## src/rtl/imem_program_loader.sv

```systemverilog
// imem_program_loader: framed byte-stream loader that writes 16-bit words to instruction memory and holds the core until a checksum-verified frame is loaded
module imem_program_loader #(
  parameter int ADDR_W = 4,
  parameter int IMEM_DEPTH = 16,
  parameter logic [7:0] SYNC_BYTE = 8'hA5,
  parameter int TIMEOUT = 255
) (
  input logic clk,
  input logic reset,
  input logic [7:0] in_data,
  input logic in_valid,
  output logic in_ready,
  input logic err_clr,
  output logic imem_we,
  output logic [ADDR_W-1:0] imem_addr,
  output logic [15:0] imem_wdata,
  output logic core_hold,
  output logic load_done,
  output logic load_err,
  output logic [1:0] err_code
);
  localparam int CW = $clog2(IMEM_DEPTH + 1);
  localparam int TW = $clog2(TIMEOUT + 1);
  typedef enum logic [2:0] {IDLE, COUNT, HI, LO, CHECK, DONE, ERR} state_t;
  state_t state_q, state_d;
  logic [7:0] csum_q, csum_d, hi_q, hi_d;
  logic [CW-1:0] n_q, n_d, cnt_q, cnt_d, cnt_inc;
  logic [TW-1:0] tmo_q, tmo_d;
  logic imem_we_q, imem_we_d, core_hold_q, core_hold_d, load_done_q, load_done_d;
  logic load_err_q, load_err_d, in_ready_q, in_ready_d;
  logic [ADDR_W-1:0] imem_addr_q, imem_addr_d;
  logic [15:0] imem_wdata_q, imem_wdata_d;
  logic [1:0] err_code_q, err_code_d;
  logic fire;
  assign fire = in_valid & in_ready_q;
  assign cnt_inc = cnt_q + 1'b1;
  always_comb begin
    state_d = state_q;
    csum_d = csum_q;
    hi_d = hi_q;
    n_d = n_q;
    cnt_d = cnt_q;
    tmo_d = '0;
    imem_we_d = 1'b0;
    imem_addr_d = imem_addr_q;
    imem_wdata_d = imem_wdata_q;
    core_hold_d = core_hold_q;
    load_done_d = load_done_q;
    load_err_d = load_err_q;
    err_code_d = err_code_q;
    case (state_q)
      IDLE, DONE: if (fire && in_data == SYNC_BYTE) begin
        state_d = COUNT;
        core_hold_d = 1'b1;
        load_done_d = 1'b0;
      end
      COUNT: if (fire) begin
        if (in_data == 8'h00 || int'(in_data) > IMEM_DEPTH) begin
          state_d = ERR;
          load_err_d = 1'b1;
          err_code_d = 2'b01;
        end else begin
          state_d = HI;
          n_d = CW'(in_data);
          csum_d = in_data;
          cnt_d = '0;
        end
      end
      HI: if (fire) begin
        state_d = LO;
        hi_d = in_data;
        csum_d = csum_q ^ in_data;
      end
      LO: if (fire) begin
        state_d = (cnt_inc == n_q) ? CHECK : HI;
        csum_d = csum_q ^ in_data;
        imem_we_d = 1'b1;
        imem_addr_d = ADDR_W'(cnt_q);
        imem_wdata_d = {hi_q, in_data};
        cnt_d = cnt_inc;
      end
      CHECK: if (fire) begin
        if (in_data == csum_q) begin
          state_d = DONE;
          load_done_d = 1'b1;
          core_hold_d = 1'b0;
        end else begin
          state_d = ERR;
          load_err_d = 1'b1;
          err_code_d = 2'b10;
        end
      end
      ERR: if (err_clr) begin
        state_d = IDLE;
        load_err_d = 1'b0;
        err_code_d = 2'b00;
      end
      default: state_d = IDLE;
    endcase
    if (state_q inside {COUNT, HI, LO, CHECK} && !fire) begin
      tmo_d = tmo_q + 1'b1;
      if (tmo_q == TW'(TIMEOUT - 1)) begin
        state_d = ERR;
        load_err_d = 1'b1;
        err_code_d = 2'b11;
      end
    end
    in_ready_d = state_d != ERR;
  end
  always_ff @(posedge clk) begin
    if (reset) begin
      state_q <= IDLE;
      csum_q <= '0;
      hi_q <= '0;
      n_q <= '0;
      cnt_q <= '0;
      tmo_q <= '0;
      imem_we_q <= 1'b0;
      imem_addr_q <= '0;
      imem_wdata_q <= '0;
      core_hold_q <= 1'b1;
      load_done_q <= 1'b0;
      load_err_q <= 1'b0;
      err_code_q <= 2'b00;
      in_ready_q <= 1'b0;
    end else begin
      state_q <= state_d;
      csum_q <= csum_d;
      hi_q <= hi_d;
      n_q <= n_d;
      cnt_q <= cnt_d;
      tmo_q <= tmo_d;
      imem_we_q <= imem_we_d;
      imem_addr_q <= imem_addr_d;
      imem_wdata_q <= imem_wdata_d;
      core_hold_q <= core_hold_d;
      load_done_q <= load_done_d;
      load_err_q <= load_err_d;
      err_code_q <= err_code_d;
      in_ready_q <= in_ready_d;
    end
  end
  assign in_ready = in_ready_q;
  assign imem_we = imem_we_q;
  assign imem_addr = imem_addr_q;
  assign imem_wdata = imem_wdata_q;
  assign core_hold = core_hold_q;
  assign load_done = load_done_q;
  assign load_err = load_err_q;
  assign err_code = err_code_q;
endmodule

```

## config.mk

```make
export PLATFORM = asap7
export DESIGN_NAME = imem_program_loader
export DESIGN_NICKNAME = d
export VERILOG_FILES = /design/src/rtl/imem_program_loader.sv
export SDC_FILE = /design/constraint.sdc
export NUM_CORES = 1
export LEC_CHECK = 0
export ABC_AREA = 1
export BUFFER_PORTS_ARGS = -buffer_cell BUFx2_ASAP7_75t_R
export CAP_MARGIN = 5
export CORE_MARGIN = 1.5
export CORE_UTILIZATION = 64
export CORNER = BC
export DETAILED_ROUTE_END_ITERATION = 16
export PLACE_DENSITY = 0.86
export SLEW_MARGIN = 20
export SYNTH_ARGS = -nofsm -noshare
export SYNTH_HDL_FRONTEND = slang
export SYNTH_SLANG_ARGS = --single-unit
```

## constraint.sdc

```tcl
# times in ps, capacitances in fF
create_clock -name clk -period 337 [get_ports clk]
set_clock_uncertainty 10 [all_clocks]
set_input_delay 33.7 -clock clk [delete_from_list [all_inputs] [get_ports clk]]
set_output_delay 33.7 -clock clk [all_outputs]
set_load 2 [all_outputs]
```

==> impl_metrics.ini, run 1 <==
[cells_and_area]
area.growth.synth_to_final_pct = 10.9
most_common_library_cell_in_the_layout_ignoring_fill_and_taps = INVx1
nNetsFinal = 485
antenna_cell_count = 0
most-common-layout-cells = INVx1, DFFHQNx1, BUFx2
num-fill-cells = 398
final_layout_size_suffix_gt1_share_pct = 35.4

[placed_design]
port_buffers = 38
place.gp.congestion = 0.534
dpl.hpwl_um = 703

[clocking]
clock_tree_from_tritoncts = built
cts.clk_slew.worst_paths_ps = 29
htree_levels = 3
cts_root_buf = BUFx2
cts.repair.resized = 0
cts.path.max_buffers = 2
worstSkewPairLatency_ps = 47
cts_stage_hold_buffer_count = 11
clock_sinks = 64
cts_inserted_buffers = 9
post-cts-setup-buffer-count = 0

[timing]
max-slew-margin-rel_pct = 57.6
fin_hold_ws_ps = 4.72
slew_viol_final = 0
max_freq_ghz = 3.88
tightest_slew_ps = 136
final-hold-violation-count = 0
setup-violations-final = 0
final.setup.tns_ps = 0
min_period_ps = 258
rsz0062_at_grt = false
share_of_the_clock_period_used_by_the_worst_path_pct = 76.4

[grt]
grt_util_m2_pct = 16.9
grt-busiest-layer = M3
groute.layer.m3.usage_pct = 17.1
grt_first_pass_wirelength_mm = 1.53
first_global_vias = 3330
grtUsageTotal_pct = 7.99
grt_start_max_net_pins = 27
globalRouteOverflowTotal = 0
grt.m4_usage_pct = 2.43

[routing]
wl_per_cell_um = 1.72
route.layer.m2.wl_um = 338
detail_route.drc_violations = 0
viasPerCell = 6.46
starting_drc_count_in_detailed_routing = 101
drt_pre_antenna_iters = 3
routed_m4_length_um = 74
antenna_viol_nets_final = 0
totalWireLength_um = 930
wire_length_on_m3_um = 489
num_vias = 3503

[power_and_ir_drop]
vdd_ir_drop_max_mv = 2.97
switching_share_pct = 29.4
leakage_nw = 38.1
share_clk_of_total_power_pct = 35.6
combPwrFrac_pct = 14.1
net-switching-power_uw = 174
power.density_cell_area_nw_per_um2 = 10300
seqPwrFrac_pct = 50.3
p_int_uw = 419

[logic_synthesis]
yosys_warnings = 1
netlist_instances = 427
synthDistinctLibCells = 29
syn_area_per_cell_um2 = 0.122
postSynthNetCount = 439
post_synth_instance_area_um2 = 52.0
ys_ff_latch = 64
synth_seq_area_share_pct = 35.9

[critical_path]
cp_cell_sequence = INVx3 > NOR2x2 > NAND2x2 > NOR2x2 > NAND2x2 > INVx5 > NOR2x2 > OAI21x1 > AOI21x1
cp-end-kind = flop
cp_startpoint_kind = flop
cp.arrival_ps = 282
timing.critical_path.fanout_max = 17
worst_ep_required_time_ps = 362
slowest_stage = DFFHQNx1
critical_path.max_stage_delay_ps = 49
critical-path-top-cell-by-count = NOR2x2
worst-setup-path-type = reg -> reg

[die]
fp.coreArea_um2 = 77.4
placementRows = 32
die_area_um2 = 144
die_height_um = 12.0
die_width_um = 12.0
initial_utilization_pct = 67.1
io-pin-count = 39

[status]
outcome = finished clean

[run]
max_capacitance_violation_total = 0

[min_path]
worstHoldPathType = in -> reg
## state kept, by name (all words and copies together), names as in the netlist
register / count
cnt_q: 5
hi_q: 8
csum_q: 8
tmo_q: 8
imem_wdata: 16
imem_addr: 4
load_err: 1
n_q: 5
err_code: 2
core_hold: 1
in_ready: 1
load_done: 1
imem_we: 1
state_q: 3
## cells in the mapped netlist, drive strengths merged
| cell type | instances | area (µm²) |
|---|---|---|
| XNOR2 | 9 | 1.44 |
| AOI22 | 1 | 0.146 |
| BUF | 17 | 1.72 |
| AOI21 | 20 | 2.33 |
| AND2 | 13 | 1.14 |
| OR3 | 2 | 0.175 |
| OA211 | 10 | 1.17 |
| NAND2 | 43 | 3.88 |
| NAND3 | 8 | 1.28 |
| NOR3 | 3 | 0.481 |
| OR2 | 1 | 0.0875 |
| OR4 | 2 | 0.204 |
| AO21 | 17 | 1.49 |
| XOR2 | 3 | 0.481 |
| OA21 | 53 | 5.41 |
| OAI21 | 22 | 2.57 |
| NOR2 | 44 | 4.14 |
| AND3 | 19 | 1.66 |
| AND4 | 1 | 0.102 |
| INV | 75 | 3.41 |
| DFFHQN | 64 | 18.7 |
## power by group through the flow
stage	Sequential, mW	Clock [mW]	Combinational, mW
after global placement	0.310	0	0.0798
after global routing	0.298	0.219	0.0874
after detailed placement	0.310	0	0.0806
final	0.298	0.211	0.0837
after floorplan	0.309	0	0.0710
after CTS	0.298	0.212	0.0838
## per-layer routing
| metal | part of all wire, % | up-vias |
|---|---|---|
| M1 | - | 1456 |
| M2 | 36 | 1837 |
| M3 | 53 | 171 |
| M4 | 8.0 | 39 |
| M5 | 2.9 | 0 |
| M6 | 0 | 0 |
| M7 | 0 | - |
## area by class of cell
class                      count  area [µm²]  share of cell area, %
clock buffer                  11        1.21                   2.10
clock inverter                 5       0.437                  0.759
inverter                      75        3.41                   5.92
tap                           64        1.87                   3.24
timing repair buffer          52        3.89                   6.75
sequential                    64        18.7                   32.4
multi-input combinational    271        28.2                   48.9
## stage by stage
stage                     setup slack [ps]  area (µm²)  power [mW]  instances  util [%]
final                                 79.5        57.7       0.593        542      74.5
after global routing                  73.8        57.7       0.605        542      74.5
after CTS                             84.3        57.7       0.594        542      74.5
after detailed placement              87.8        55.2       0.390        515      71.3
after global placement                91.9        55.2       0.389        515      71.3
after floorplan                        119        52.0       0.380        427         -
## critical path, delay by kind of cell, from the launching register on
family	cells	cell delay [ps]
buf+inv	2	26
compound gates	2	27
simple gates	5	123
flops	1	49
## path summary, 6_finish.rpt
| check | start | endpoint | slack [ps] | cells after the start |
|---|---|---|---|---|
| max | state_q[1]$_SDFF_PP0_ | csum_q[5]$_SDFFE_PP0P_ | 79 | 9 |
| min reg2reg | csum_q[4]$_SDFFE_PP0P_ | csum_q[4]$_SDFFE_PP0P_ | 29 | 1 |
| max reg2reg | state_q[1]$_SDFF_PP0_ | csum_q[5]$_SDFFE_PP0P_ | 79 | 9 |
| min | in_data[5] | imem_wdata[5]$_SDFFE_PP0P_ | 5 | 3 |
## kinds of logic after synthesis
family | count (synthesis) | share of synthesized area, %
compound gates | 123 | 25.2
simple gates | 136 | 25.3
buf+inv | 92 | 9.87
flops | 64 | 35.9
xor+xnor | 12 | 3.70
No activity file was read; power rests on OpenSTA's default activity.
==> run 2, diff against run 1 <==
--- a/config.mk
+++ b/config.mk
@@ -5,14 +5,14 @@
 export SDC_FILE = /design/constraint.sdc
 export NUM_CORES = 1
 export LEC_CHECK = 0
-export ABC_AREA = 1
+export ABC_AREA = 0
 export BUFFER_PORTS_ARGS = -buffer_cell BUFx2_ASAP7_75t_R
 export CAP_MARGIN = 5
 export CORE_MARGIN = 1.5
-export CORE_UTILIZATION = 64
+export CORE_UTILIZATION = 59
 export CORNER = BC
 export DETAILED_ROUTE_END_ITERATION = 16
-export PLACE_DENSITY = 0.86
+export PLACE_DENSITY = 0.81
 export SLEW_MARGIN = 20
 export SYNTH_ARGS = -nofsm -noshare
 export SYNTH_HDL_FRONTEND = slang
==> constraint.sdc (replaced) <==
# times in ps, capacitances in fF
create_clock -name clk -period 240 [get_ports clk]
set_clock_uncertainty 10 [all_clocks]
set_input_delay 24 -clock clk [delete_from_list [all_inputs] [get_ports clk]]
set_output_delay 24 -clock clk [all_outputs]
set_load 2 [all_outputs]
==> run 2 against run 1 <==
First-iteration DRC count is 17% lower. Non-clock buffer count is 8 higher. Global-route usage is 0.55 points lower. Via count is 5.7% lower. Hold slack better by 1.5 ps. Register-to-register slack worse by 62 ps. Sequential power is 34% higher. Synthesized area is 8.1% lower. Clock power is 68% higher. Combinational power is 57% lower. Power is 33% higher.
==> impl_metrics.ini, run 2 <==
[status]
outcome = finished clean

[grt]
first_global_vias = 3038
globalRouteOverflowTotal = 0
grt_first_pass_wirelength_mm = 1.43
grtUsageTotal_pct = 7.44
grt_start_max_net_pins = 39

[timing]
min_period_ps = 223
setup-violations-final = 0
share_of_the_clock_period_used_by_the_worst_path_pct = 92.9
max-slew-margin-rel_pct = 80.5
rsz0062_at_grt = false
final-hold-violation-count = 0
slew_viol_final = 0
tightest_slew_ps = 62.3
final.setup.tns_ps = 0
max_freq_ghz = 4.48

[power_and_ir_drop]
power.density_cell_area_nw_per_um2 = 14600
leakage_nw = 36.5
vdd_ir_drop_max_mv = 4.11

[clocking]
worstSkewPairLatency_ps = 48
clock_sinks = 64
cts_root_buf = BUFx2
post-cts-setup-buffer-count = 0
cts_inserted_buffers = 9
cts.clk_slew.worst_paths_ps = 29
clock_tree_from_tritoncts = built
htree_levels = 3
cts.path.max_buffers = 2

[cells_and_area]
layout.cells.non_filler = 479
antenna_cell_count = 0
num-fill-cells = 386
nNetsFinal = 422
area.growth.synth_to_final_pct = 13.4
most-common-layout-cells = DFFHQNx1, BUFx2, OA211x2
most_common_library_cell_in_the_layout_ignoring_fill_and_taps = DFFHQNx1
final_layout_size_suffix_gt1_share_pct = 41.0
post_layout_instance_area_um2 = 54.1
multiInputGateArea_um2 = 24.9
ff_latch_area_um2 = 18.7
max_ffs_per_register = 16

[logic_synthesis]
synth_seq_area_share_pct = 39.1
synthDistinctLibCells = 34
synth_common_cells = DFFHQNx1, OA211x2, INVx1
yosys_warnings = 1
synth_largest_area_cell = DFFHQNx1
ys_ff_latch = 64
synth.most_common_cell = DFFHQNx1
synthArstFlopShare_pct = 0
post_synth_instance_area_um2 = 47.7
synthTopCellsByArea = DFFHQNx1, OA211x2, NAND2x1, OR3x1, XNOR2x2
netlist_instances = 366
syn_area_per_cell_um2 = 0.130
postSynthNetCount = 378
synth_flop_cell = DFFHQNx1
area_share_of_the_leading_cell_type_in_the_synthesized_netlist_pct = 39.1

[critical_path]
worst_ep_required_time_ps = 269
critical-path-top-cell-by-count = OR5x1
timing.critical_path.fanout_max = 4
worst-setup-path-type = reg -> reg
cp.arrival_ps = 252
critical_path.max_stage_delay_ps = 52
cp_cell_sequence = XNOR2x1 > OR4x1 > OR5x1 > OR5x1 > OA21x2 > NOR2x2
cp-end-kind = flop
cp_startpoint_kind = flop
cell_family_contributing_the_most_delay_on_the_critical_path = simple AND/OR/NAND/NOR gates
cp.buffers_inverters = 0
slowest_stage = DFFHQNx1

[routing]
viasPerCell = 6.90
num_vias = 3303
totalWireLength_um = 853
starting_drc_count_in_detailed_routing = 84
detail_route.drc_violations = 0
drt_pre_antenna_iters = 4
wl_per_cell_um = 1.78
antenna_viol_nets_final = 0

[placed_design]
place.gp.congestion = 0.559
place_area_um2 = 51.3
post-place-cells = 455
port_buffers = 38
dpl.hpwl_um = 614

[die]
fp.coreArea_um2 = 77.4
initial_utilization_pct = 61.7
die_area_um2 = 144
die_width_um = 12.0
io-pin-count = 39
placementRows = 32
die_height_um = 12.0

[min_path]
worstHoldPathType = in -> reg

[run]
max_capacitance_violation_total = 0
-- run 2: cell types whose count changed after synthesis, moves of 6 or more --
| cell | previous run | this run |
|---|---|---|
| OAI21x1 | 22 | 10 |
| BUFx2 | 12 | 19 |
| NOR2x1 | 39 | 14 |
| AO21x1 | 17 | 7 |
| OR2x2 | 1 | 12 |
| AOI21x1 | 20 | 5 |
| OR3x1 | 2 | 26 |
| INVx1 | 70 | 42 |
| OA21x2 | 53 | 10 |
| AND3x1 | 19 | 9 |
| AND2x2 | 13 | 7 |
| NAND3x1 | 8 | 0 |
| OA211x2 | 10 | 43 |
-- run 2: logic make-up (layout without fill, tap and decap cells) --
group                     count (synthesis)  count (layout)  share of synthesized area (%)
and+or+nand+nor                         131             131                           25.7
AOI/OAI and AO/OA                        82              82                           19.9
buffers and inverters                    70             119                           8.79
DFF                                      64              64                           39.1
xor gates and xnor gates                 19              19                           6.53
-- run 2: final cells by class --
cell class              instances  area share [%]
inverters                      43            3.53
clock buffers                  11            2.83
well taps                      64            3.45
clock inverters                 5            1.29
flip-flops and latches         64            34.5
multi-input cells             232            46.0
repair buffers                 60            8.46
-- run 2: worst paths after layout --
| check | start | end | slack (ps) | depth (start not counted) |
|---|---|---|---|---|
| setup / recovery | csum_q[3]$_SDFFE_PP0P_ | load_done$_SDFFE_PP0P_ | 17 | 6 |
| hold / removal | in_data[5] | hi_q[5]$_SDFFE_PP0P_ | 6 | 3 |
| setup reg to reg | csum_q[3]$_SDFFE_PP0P_ | load_done$_SDFFE_PP0P_ | 17 | 6 |
| hold reg to reg | tmo_q[7]$_SDFF_PP0_ | tmo_q[7]$_SDFF_PP0_ | 38 | 2 |
-- run 2: worst reg2reg max path, stage delays in order (launching register included) --
cell,delay (ps)
DFFHQNx1,52
XNOR2x1,21
OR4x1,27
OR5x1,39
OR5x1,40
OA21x2,18
NOR2x2,7
-- run 2: metal layers --
metal  vias to the layer above  wire length [µm]  track usage [%]
M1                        1332                 -                -
M2                        1734               330             17.2
M3                         210               402             13.6
M4                          27                97             3.24
M5                           0                23             2.33
M6                           0                 0                0
M7                           -                 0                0
-- run 2: repair_timing --
item | 4_1_cts | 5_1_grt
hold buffers | 8 | 0
resized for setup | 0 | 0
hold endpoints to repair | 17 | 0
-- run 2: per-stage QoR --
stage	utilization (%)	setup WS, ps	total power, mW	hold slack (ps)
floorplan	-	13.6	0.445	34.8
global placement	66.3	20.5	0.448	36.4
detailed placement	66.3	19.2	0.449	37.5
global route	69.9	11.8	0.807	1.93
finish	69.9	17.0	0.790	6.21
CTS	69.9	19.2	0.791	3.30
-- run 2: power breakdown --
group	internal (mW)	leakage (nW)	total, mW	switching [mW]
Sequential	0.399	10.5	0.399	0.000394
Clock	0.178	1.69	0.354	0.176
Combinational	0.0140	24.3	0.0359	0.0218
Total	0.591	36.5	0.790	0.198
==> run 3, diff against run 2 <==
==> constraint.sdc (replaced) <==
# times in ps, capacitances in fF
create_clock -name clk -period 210 [get_ports clk]
set_clock_uncertainty 10 [all_clocks]
set_input_delay 21 -clock clk [delete_from_list [all_inputs] [get_ports clk]]
set_output_delay 21 -clock clk [all_outputs]
set_load 2 [all_outputs]
==> run 3 against run 2 <==
Non-clock buffer count rose by 31. Sequential cell count did not move. Via count rose by 6.6%. Global-route usage rose by 0.17 points. Sequential power rose by 14%. Final cell count rose by 6.5%. Combinational power rose by 31%. Clock-buffer cell count rose by 2. Final area rose by 4.7%. Largest power group unchanged.
==> impl_metrics.ini, run 3 (same netlist as run 2, synthesis figures left out) <==
[critical_path]
cp-end-kind = flop
worst-setup-path-type = reg -> reg
critical_path.max_stage_delay_ps = 46
slowest_stage = DFFHQNx1
cp_startpoint_kind = flop
cp_cell_sequence = XNOR2x1 > OR4x1 > OR5x1 > OR5x1 > OA21x2 > NOR2x2
cp.arrival_ps = 236
worst_r2r_endpoint = load_done$_SDFFE_PP0P_
r2r_setup_slk_ps = 0.8
timing.critical_path.fanout_max = 4
critical-path-top-cell-by-count = OR5x1
reg2reg_depth = 6
worst_ep_required_time_ps = 237
regToRegStartpoint = csum_q[5]$_SDFFE_PP0P_

[routing]
starting_drc_count_in_detailed_routing = 68
wl_per_cell_um = 1.78
antenna_viol_nets_final = 0
num_vias = 3522
wire_length_on_m3_um = 439
totalWireLength_um = 909
detail_route.drc_violations = 0
maxUsedRoutingLayer = M5
viasPerCell = 6.91
routed_m4_length_um = 91
drt_pre_antenna_iters = 4
route.layer.m2.wl_um = 355

[timing]
final-hold-violation-count = 0
min_period_ps = 209
final.setup.tns_ps = 0
fin_hold_ws_ps = 2.45
max_freq_ghz = 4.78
share_of_the_clock_period_used_by_the_worst_path_pct = 99.6
max-slew-margin-rel_pct = 78.9
tightest_slew_ps = 67.4
slew_viol_final = 0
rsz0062_at_grt = true
setup-violations-final = 0

[power_and_ir_drop]
power.density_cell_area_nw_per_um2 = 14700
vdd_ir_drop_max_mv = 3.97
leakage_nw = 40.9

[cells_and_area]
max_ffs_per_register = 16
nNetsFinal = 453
antenna_cell_count = 0
final_layout_size_suffix_gt1_share_pct = 45.7
area.growth.synth_to_final_pct = 18.7
most_common_library_cell_in_the_layout_ignoring_fill_and_taps = DFFHQNx1
most-common-layout-cells = DFFHQNx1, BUFx2, OA211x2

[min_path]
min_to = n_q[3]$_SDFFE_PP0P_
holdCritStartpoint = in_data[3]
worstHoldPathType = in -> reg
min_delay_path_depth = 3

[grt]
globalRouteOverflowTotal = 0
grt_start_max_net_pins = 26
first_global_vias = 3281
grtUsageTotal_pct = 7.61
grt_first_pass_wirelength_mm = 1.48

[clocking]
cts.path.max_buffers = 2
htree_levels = 3
worstSkewPairLatency_ps = 47
cts_root_buf = BUFx2
cts_inserted_buffers = 9
clock_tree_from_tritoncts = built
cts.clk_slew.worst_paths_ps = 27
clock_sinks = 64

[placed_design]
dpl.hpwl_um = 666
place.gp.congestion = 0.552
port_buffers = 38

[die]
placementRows = 32
die_area_um2 = 144
die_height_um = 12.0
initial_utilization_pct = 61.7
io-pin-count = 39
die_width_um = 12.0
fp.coreArea_um2 = 77.4

[status]
outcome = finished clean

[run]
max_capacitance_violation_total = 0
==> run 3: layout make-up <==
| class | count | area (µm²) |
|---|---|---|
| multi-input combinational | 232 | 24.9 |
| timing repair buffer | 91 | 7.70 |
| fill | 425 | 20.8 |
| clock inverter | 3 | 0.248 |
| clock buffer | 13 | 1.36 |
| inverter | 43 | 1.91 |
| tap | 64 | 1.87 |
| sequential | 64 | 18.7 |
==> run 3: critical path, delay by kind of cell (launching register included) <==
family	cells	cell delay (ps)
AOI/OAI and AO/OA	1	18
xor gates and xnor gates	1	18
DFF	1	46
and+or+nand+nor	4	107
==> run 3: how the worst max path moves through the flow <==
stage	from	endpoint	slack (ps)	cells after the start
after global routing	csum_q[5]$_SDFFE_PP0P_	load_done$_SDFFE_PP0P_	-4	6
after detailed placement	tmo_q[5]$_SDFF_PP0_	in_ready$_SDFF_PP0_	0.2	6
final	csum_q[5]$_SDFFE_PP0P_	load_done$_SDFFE_PP0P_	0.8	6
after floorplan	state_q[2]$_SDFF_PP0_	csum_q[4]$_SDFFE_PP0P_	-12	7
after CTS	csum_q[5]$_SDFFE_PP0P_	load_done$_SDFFE_PP0P_	0.3	6
after global placement	csum_q[3]$_SDFFE_PP0P_	load_done$_SDFFE_PP0P_	2	6
==> run 3: repair_timing <==
| action | in CTS | in global routing |
|---|---|---|
| cloned | 0 | 0 |
| gates resized for setup | 0 | 0 |
| hold buffers | 5 | 3 |
| hold endpoints to repair | 8 | 3 |
| setup endpoints to repair | 1 | 2 |
| pin swaps | 1 | 4 |
| setup buffers | 1 | 1 |
==> run 3: where the power goes <==
| group | switching (mW) | internal, mW | total, mW |
|---|---|---|---|
| sequential | 0.000423 | 0.456 | 0.456 |
| clock | 0.180 | 0.153 | 0.333 |
| combinational | 0.0264 | 0.0207 | 0.0471 |
==> run 3: per-stage QoR <==
stage / std cells / total power [mW] / area [µm²] / worst slack, ps / util, %
floorplan: 366 / 0.508 / 47.8 / -12.2 / -
finish: 510 / 0.836 / 56.7 / 0.824 / 73.2
global placement: 484 / 0.518 / 54.3 / 1.97 / 70.1
global route: 510 / 0.853 / 56.7 / -4.05 / 73.2
detailed placement: 484 / 0.519 / 54.3 / 0.196 / 70.1
CTS: 506 / 0.833 / 56.4 / 0.259 / 72.8
==> run 3: routing by layer <==
layer	track usage [%]	up-vias
M6	0	0
M2	17.0	1886
M1	-	1390
M5	2.22	0
M3	15.2	220
M7	0	-
M4	2.57	26
